File: src/rtl/norm16_pkg.sv
// norm16_pkg - shared definitions for the sequential normalizer.
//   state_t      : FSM encoding (IDLE, SHIFT, DONE)
//   OP_LOGICAL   : op_type value selecting leading-zero normalization
//   OP_ARITH     : op_type value selecting redundant-sign-bit normalization
//   WIDTH_DEF    : default operand width
//   CNT_W_DEF    : default shift/restore count width
package norm16_pkg;

  localparam int WIDTH_DEF = 16;
  localparam int CNT_W_DEF = 6;

  localparam logic OP_LOGICAL = 1'b1;
  localparam logic OP_ARITH   = 1'b0;

  typedef enum logic [1:0] {
    IDLE  = 2'd0,
    SHIFT = 2'd1,
    DONE  = 2'd2
  } state_t;

endpackage

File: src/rtl/norm16_detect.sv
// norm16_detect - combinational classification of the normalizer working
// register.
// Ports:
//   work    in  WIDTH  working register
//   op_type in  1      1 = logical, 0 = arithmetic
//   norm    out 1      value is already normalized
//   degen   out 1      value can never normalize (0, or all-ones when arithmetic)
//   skip4   out 1      top four bits are redundant, a 4-bit step is safe
module norm16_detect
  import norm16_pkg::*;
#(
  parameter int WIDTH = WIDTH_DEF
) (
  input  logic [WIDTH-1:0] work,
  input  logic             op_type,
  output logic             norm,
  output logic             degen,
  output logic             skip4
);

  always_comb begin
    norm  = 1'b0;
    degen = 1'b0;
    skip4 = 1'b0;
    if (op_type == OP_LOGICAL) begin
      degen = ~|work;
      norm  = work[WIDTH-1];
      skip4 = ~|work[WIDTH-1:WIDTH-4];
    end else begin
      degen = (&work) | (~|work);
      norm  = work[WIDTH-1] ^ work[WIDTH-2];
      // Five equal bits at the top means four of them are redundant copies
      // of the sign, so shifting four still leaves a valid sign bit.
      skip4 = (&work[WIDTH-1:WIDTH-5]) | (~|work[WIDTH-1:WIDTH-5]);
    end
  end

endmodule

File: src/rtl/norm16_seq.sv
// norm16_seq - sequential normalizer. Shifts the captured operand left one
// bit per cycle until it is normalized, then reports the normalized value,
// the shift count n and the restore count (-n mod 2^CNT_W) that the signed
// shifter needs to undo the normalization.
// Build option: define NORM_FAST_EN to allow 4-bit steps while the top bits
// are redundant; results are identical, only latency shrinks.
// Ports:
//   clk     in  1      rising-edge clock
//   rst     in  1      synchronous active-high reset
//   start   in  1      request, accepted only in IDLE
//   num     in  WIDTH  operand, captured on accepted start
//   op_type in  1      1 = logical (leading zeros), 0 = arithmetic (sign bits)
//   busy    out 1      high in SHIFT and DONE
//   done    out 1      one-cycle pulse, results valid from this cycle
//   o       out WIDTH  normalized value
//   count   out CNT_W  left-shift amount n
//   restore out CNT_W  two's complement of n
//   zero    out 1      degenerate operand flag
module norm16_seq
  import norm16_pkg::*;
#(
  parameter int WIDTH = WIDTH_DEF,
  parameter int CNT_W = CNT_W_DEF
) (
  input  logic             clk,
  input  logic             rst,
  input  logic             start,
  input  logic [WIDTH-1:0] num,
  input  logic             op_type,
  output logic             busy,
  output logic             done,
  output logic [WIDTH-1:0] o,
  output logic [CNT_W-1:0] count,
  output logic [CNT_W-1:0] restore,
  output logic             zero
);

  state_t           state;
  logic [WIDTH-1:0] work;
  logic             op_q;
  logic [CNT_W-1:0] n;

  logic norm;
  logic degen;
  logic skip4;
  logic fast_step;

  norm16_detect #(.WIDTH(WIDTH)) u_detect (
    .work    (work),
    .op_type (op_q),
    .norm    (norm),
    .degen   (degen),
    .skip4   (skip4)
  );

`ifdef NORM_FAST_EN
  assign fast_step = skip4;
`else
  logic unused_skip4;
  assign unused_skip4 = skip4;
  assign fast_step    = 1'b0;
`endif

  // Working register, operand type and shift counter are pure datapath and
  // are always (re)loaded on an accepted start, so they carry no reset.
  always_ff @(posedge clk) begin
    if (state == IDLE && start) begin
      work <= num;
      op_q <= op_type;
      n    <= '0;
    end else if (state == SHIFT && !degen && !norm) begin
      if (fast_step) begin
        work <= {work[WIDTH-5:0], 4'b0000};
        n    <= n + CNT_W'(4);
      end else begin
        work <= {work[WIDTH-2:0], 1'b0};
        n    <= n + CNT_W'(1);
      end
    end
  end

  always_ff @(posedge clk) begin
    if (rst) begin
      state   <= IDLE;
      busy    <= 1'b0;
      done    <= 1'b0;
      o       <= '0;
      count   <= '0;
      restore <= '0;
      zero    <= 1'b0;
    end else begin
      done <= 1'b0;
      unique case (state)
        IDLE: begin
          if (start) begin
            state <= SHIFT;
            busy  <= 1'b1;
          end
        end
        SHIFT: begin
          // Degenerate operands are caught before any shift, so work still
          // holds the captured operand here.
          if (degen) begin
            state   <= DONE;
            done    <= 1'b1;
            o       <= work;
            count   <= '0;
            restore <= '0;
            zero    <= 1'b1;
          end else if (norm) begin
            state   <= DONE;
            done    <= 1'b1;
            o       <= work;
            count   <= n;
            restore <= -n;
            zero    <= 1'b0;
          end
        end
        DONE: begin
          state <= IDLE;
          busy  <= 1'b0;
        end
        default: begin
          state <= IDLE;
          busy  <= 1'b0;
        end
      endcase
    end
  end

endmodule

File: config.mk
export PLATFORM = ihp-sg13g2
export DESIGN_NAME = norm16_seq
export DESIGN_NICKNAME = d
export VERILOG_FILES = /design/src/rtl/norm16_pkg.sv /design/src/rtl/norm16_detect.sv /design/src/rtl/norm16_seq.sv
export SDC_FILE = /design/constraint.sdc
export NUM_CORES = 1
export LEC_CHECK = 0
export ABC_AREA = 1
export BUFFER_PORTS_ARGS = -buffer_cell sg13g2_buf_2
export CORE_MARGIN = 30
export CORE_UTILIZATION = 50
export CTS_CLUSTER_SIZE = 8
export DETAILED_ROUTE_END_ITERATION = 10
export GPL_TIMING_DRIVEN = 0
export PLACE_DENSITY = 0.81
export SYNTH_ARGS = -nofsm -noshare
export SYNTH_HDL_FRONTEND = slang
export SYNTH_SLANG_ARGS = --single-unit
File: constraint.sdc
create_clock -name clk -period 1 [get_ports clk]
set_input_delay 0.2 -clock clk [delete_from_list [all_inputs] [get_ports clk]]
set_output_delay 0.2 -clock clk [all_outputs]
set_load 0.05 [all_outputs]
==> impl_metrics.py, run 1 <==
metrics = {
    "placement": {
        "portBuffers": 50,
        "hpwl_um": 8820,
        "gp_congestion": 0.494,
        "dp_slack_ps": -520,
    },
    "synth": {
        "yosys.area.top_type_share_pct": 51.3,
        "synth_top_area_cell": "dfrbpq_1",
        "syn_avg_cell_area_um2": 13.8,
        "netlist_area_um2": 5250,
        "ys_types": 21,
        "ys_warn_count": 1,
        "ys_top_cells_by_area": "dfrbpq_1, nand2_1, nor2_1",
        "seq_area_frac_synth_pct": 51.3,
        "ys_seq_elements": 55,
        "syn_inst": 382,
    },
    "min_path": {
        "hold_start": "rst",
        "hold_path_class": "in -> reg",
        "worst_hold_path.num_cells": 2,
    },
    "timing": {
        "hold_viol_final": 0,
        "worst_slack_ps": -312,
        "clock.fmax_mhz": 762,
        "min_period_ps": 1310,
        "tightest_slew_ps": 206,
        "clock_skew_ps": 7.97,
        "max_slew_margin_pct": 91.8,
        "setup_violations": 53,
        "maxSlewViolCount": 0,
        "fanout_violations": 0,
        "grt_setup_unrepaired": "true",
        "post-route-period-util_pct": 131,
    },
    "routing": {
        "drc": 0,
        "first_iter_violations": 289,
        "viasPerCell": 5.46,
        "wirelength_um": 13200,
        "drt-wirelength-per-cell_um": 23.8,
        "final_antenna_net_count": 0,
        "drt_first_pass_iters": 4,
        "num_vias": 3037,
    },
    "floorplanning": {
        "core_um2": 10400,
        "io_pins": 51,
        "initial_core_util_pct": 50.4,
        "die_w_um": 163,
        "fp-row-count": 27,
        "dieArea_um2": 26400,
        "n_tap_cell": 0,
        "die_h_um": 163,
    },
    "finish": {
        "mostFrequentLayoutCell": "nand2_1",
        "areaGrowthSynthToFinish_pct": 43.7,
        "nFillCells": 434,
        "nets": 571,
        "final_layout_size_suffix_gt1_share_pct": 32.4,
        "layout_common_cells": "nand2_1, buf_2, tiehi, nand3_1, buf_1",
        "insertedDiodeCount": 0,
    },
    "clock_network": {
        "clk_latency_ps": 240,
        "hold_buffers": 0,
        "htree_levels": 3,
        "clkTransAtPathRegs_ps": 60,
        "cts_tree": "built",
        "cts-root-buf": "buf_4",
        "tritoncts.num_buffers": 9,
        "cts_sinks": 55,
        "cts_max_path_buffers": 2,
    },
    "grt": {
        "grt_pass1_wl_um": 18800,
        "antenna_found_initial": 0,
        "grt_pass1_vias": 2894,
        "grt.total_usage_pct": 6.33,
        "grt_use_metal2_pct": 17.1,
        "busiest_layer": "Metal2",
        "use_metal4_pct": 0,
        "grt.overflow.total": 0,
        "globalRoutemetal3Util_pct": 9.12,
        "grt_max_degree": 9,
    },
    "run": {
        "maxCapViolCount": 0,
    },
    "critical_path": {
        "cp-startpoint": "work[14]",
        "arrival_ps": 1440,
        "reg2reg_from": "work[14]",
        "critPathCaptureType": "flip-flop",
        "cp_max_fo": 8,
        "criticalPathCategory": "reg -> reg",
        "r2r_cells": 12,
        "worst_setup_path_start_kind": "flip-flop",
        "reg2reg_slack_ps": -310,
        "cp_data_required_time_ps": 1120,
    },
    "outcome": {
        "violations": "setup timing",
        "run_status": "finished with violations",
    },
    "power": {
        "p_sw_mw": 2.51,
        "p_total_mw": 8.01,
        "pwr-share-seq_pct": 49.8,
        "irDropWorstVdd_v": 0.0160,
        "total_leakage_power_nw": 246,
        "comb_power_share_pct": 38.9,
        "p_int_mw": 5.51,
        "p_sw_share_pct": 31.3,
        "power_density_nw_per_um2": 1060,
        "clkPwrFrac_pct": 11.3,
    },
}
registers in the layout, indices dropped and copies added (netlist names):
signal	count
restore	5
zero	1
work	16
busy	1
count	6
done	1
n	6
state	2
op_q	1
o	16
repair_timing:
item / 4_1_cts / 5_1_grt
gates resized for setup: 94 / 35
pin swaps: 9 / 22
cloned: 0 / 0
setup buffers: 27 / 13
endpoints found under the setup margin: 54 / 54
power by group through the flow:
stage                     registers, mW  clock network (mW)  logic (mW)
after CTS                          3.95               0.916        2.75
after floorplan                    4.23                   0        1.17
after global placement             3.96                   0        1.94
final                              3.99               0.905        3.12
after detailed placement           3.98                   0        2.07
after global routing               4.02               0.996        3.35
area by class of cell:
type / count / area, um^2 / area share [%]
Inverter: 32 / 189 / 2.50
Timing Repair Buffer: 106 / 1290 / 17.1
Sequential cell: 55 / 2720 / 36.0
Multi-Input combinational cell: 274 / 2460 / 32.6
Clock inverter: 1 / 5.44 / 0.0721
Buffer: 18 / 305 / 4.04
Clock buffer: 15 / 174 / 2.31
Tie cell: 55 / 399 / 5.29
layer usage:
layer   vias up  routed length (um)
Metal1     1537                   -
Metal2     1364                7280
Metal3      136                5210
Metal4        0                 738
Metal5        -                   0
synth_stat cells:
master,instances
nor3_2,1
nand2_1,115
nor2b_1,7
nor2_1,60
nand3_1,47
nor2_2,1
buf_2,3
nand2b_1,4
tiehi,1
inv_4,1
buf_1,17
a21oi_1,9
inv_1,30
inv_2,1
and3_1,1
nand2_2,2
nor3_1,1
o21ai_1,18
nand4_1,2
xnor2_1,6
dfrbpq_1,55
path summary, 6_finish.rpt:
path,to
hold / removal,state[0]
setup reg to reg,work[7]
setup / recovery,work[7]
hold reg to reg,o[11]
cells by family (layout without fill, tap and decap cells):
logic type | Yosys count | in the layout | synth area share [%]
simple gates | 241 | 241 | 35.9
flops | 55 | 55 | 51.3
buf+inv | 52 | 172 | 6.32
compound gates | 27 | 27 | 4.66
xor+xnor | 6 | 6 | 1.66
other cells | 1 | 55 | 0.138
critical path: stages, from the launching register on:
cell and delay (ps):
dfrbpq_2 220, nand3_1 130, buf_1 120, nand2_2 50
buf_1 70, nand4_1 110, buf_2 130, buf_8 90
nand2_2 50, buf_8 80, buf_16 70, nand2_2 50
nand2_2 40
metrics by stage:
step | area, um^2 | utilization [%] | hold WS (ps) | setup TNS, ps | cells
global route | 7550 | 72.4 | 98.5 | -17140 | 556
floorplan | 5710 | - | 253 | -1910 | 436
detailed placement | 6310 | 60.4 | 288 | -16950 | 505
CTS | 7210 | 69.1 | 110 | -10040 | 547
finish | 7550 | 72.4 | 123 | -14280 | 556
global placement | 6170 | 59.1 | 286 | -11550 | 486
No activity file was read; power rests on OpenSTA's default activity.
==> run 2: changes to the inputs <==
- CTS_BUF_LIST: not set -> sg13g2_buf_8
==> run 2 against run 1 <==
- largest power group unchanged
- critical endpoint is now count[1]
- final area is 2.8% higher
- highest routed layer unchanged
- die area stayed put
- the flow still finishes with violations (setup timing)
- core utilization is 2.1 points higher
- cell count is 0.72% higher
- sequential share of layout area is 0.92 points lower
- combinational power is 3% higher
- critical path type unchanged
==> impl_metrics.py, run 2 (synthesized netlist as in run 1, its figures left out) <==
metrics = {
    "clock_network": {
        "cts_tree": "built",
        "tritoncts.num_buffers": 9,
        "cts_max_path_buffers": 2,
        "cts-root-buf": "buf_8",
        "clkTransAtPathRegs_ps": 40,
        "cts_sinks": 55,
        "hold_buffers": 0,
        "htree_levels": 3,
        "clk_latency_ps": 180,
    },
    "run": {
        "maxCapViolCount": 0,
    },
    "timing": {
        "grt_setup_unrepaired": "true",
        "maxSlewViolCount": 0,
        "tightest_slew_ps": 213,
        "post-route-period-util_pct": 131,
        "clock_skew_ps": 6.94,
        "whs_ps": 188,
        "min_period_ps": 1310,
        "fanout_violations": 0,
        "max_slew_margin_pct": 91.5,
        "hold_viol_final": 0,
        "setup_violations": 53,
        "clock.fmax_mhz": 765,
        "worst_slack_ps": -307,
    },
    "routing": {
        "drt_first_pass_iters": 4,
        "wl_metal3_um": 5240,
        "drt-wirelength-per-cell_um": 24.1,
        "route.metal4.wl_um": 1040,
        "drc": 0,
        "viasPerCell": 5.47,
        "final_antenna_net_count": 0,
        "wirelength_um": 13500,
        "wl_metal2_um": 7230,
        "first_iter_violations": 300,
        "num_vias": 3064,
        "routed.top_layer": "Metal4",
    },
    "finish": {
        "insertedDiodeCount": 0,
        "nets": 575,
        "areaGrowthSynthToFinish_pct": 47.8,
        "nFillCells": 400,
        "largestRegisters": "o: 16 flops, work: 16 flops",
        "layout_common_cells": "nand2_1, buf_2, tiehi, nand2_2, nand3_1",
        "final_layout_size_suffix_gt1_share_pct": 38.9,
        "regArea_um2": 2730,
        "multi_input_area_um2": 2590,
        "mostFrequentLayoutCell": "nand2_1",
    },
    "critical_path": {
        "cp_max_fo": 8,
        "worst_setup_path_start_kind": "flip-flop",
        "arrival_ps": 1360,
        "cp_data_required_time_ps": 1060,
        "criticalPathCategory": "reg -> reg",
        "critPathCaptureType": "flip-flop",
    },
    "power": {
        "total_leakage_power_nw": 241,
        "p_total_mw": 8.50,
        "power_density_nw_per_um2": 1090,
        "irDropWorstVdd_v": 0.0175,
    },
    "grt": {
        "antenna_found_initial": 0,
        "grt.overflow.total": 0,
        "grt_pass1_wl_um": 19500,
        "grt_max_degree": 9,
        "grt.total_usage_pct": 6.64,
        "grt_pass1_vias": 2932,
    },
    "placement": {
        "gp_congestion": 0.494,
        "portBuffers": 50,
        "hpwl_um": 8820,
    },
    "floorplanning": {
        "n_tap_cell": 0,
        "io_pins": 51,
        "dieArea_um2": 26400,
        "initial_core_util_pct": 50.4,
        "core_um2": 10400,
        "fp-row-count": 27,
        "die_h_um": 163,
        "die_w_um": 163,
    },
    "outcome": {
        "run_status": "finished with violations",
        "violations": "setup timing",
    },
    "min_path": {
        "hold_path_class": "in -> reg",
    },
}
==> run 2: path summary, 6_finish.rpt <==
path	start	endpoint	slack [ps]	depth (start not counted)
min	op_type	op_q	190	3
max	op_q	count[1]	-310	11
min reg2reg	count[5]	count[5]	300	2
max reg2reg	op_q	count[1]	-310	11
==> run 2: stage by stage <==
stage	instance area, um^2	utilization [%]	instances	worst slack, ps	TNS, ps
6_report	7770	74.4	560	-307	-13720
5_1_grt	7770	74.4	560	-367	-15950
4_1_cts	7370	70.6	554	-236	-9550
3_5_place_dp	6310	60.4	505	-520	-16950
3_3_place_gp	6170	59.1	486	-341	-11550
2_1_floorplan	5710	-	436	-95.4	-1910
==> run 2: what timing repair did <==
action                                  in CTS  in global routing
endpoints found under the setup margin      54                 54
gates resized for setup                    102                 69
setup buffers                               34                 13
pin swaps                                   14                 26
==> run 2: layout make-up <==
class	count	share of cell area (%)
buffer	16	3.34
clock buffer	9	2.73
clock inverter	7	0.491
inverter	32	2.45
multi-input combinational	274	33.3
sequential	55	35.1
tie	55	5.14
timing repair buffer	112	17.4
==> run 2: report_power, final <==
group          switching, mW  total (mW)  internal (mW)
Combinational           1.80        3.21           1.41
Sequential             0.288        4.02           3.73
Clock                  0.581        1.27          0.686
Total                   2.67        8.50           5.83
==> run 2: critical path, stage by stage (launching register included) <==
cell	delay, ps
dfrbpq_2	190
inv_2	40
nand3_1	140
nor3_2	120
nand2_2	100
nand3_1	100
nand2_2	120
buf_8	120
nor2_2	70
buf_8	100
nand2_2	60
nand2_2	40
==> run 2: per-layer routing <==
layer	vias up	global-route usage (%)
Metal1	1540	-
Metal4	0	0.171
Metal5	-	0
Metal3	147	9.33
Metal2	1377	18.1
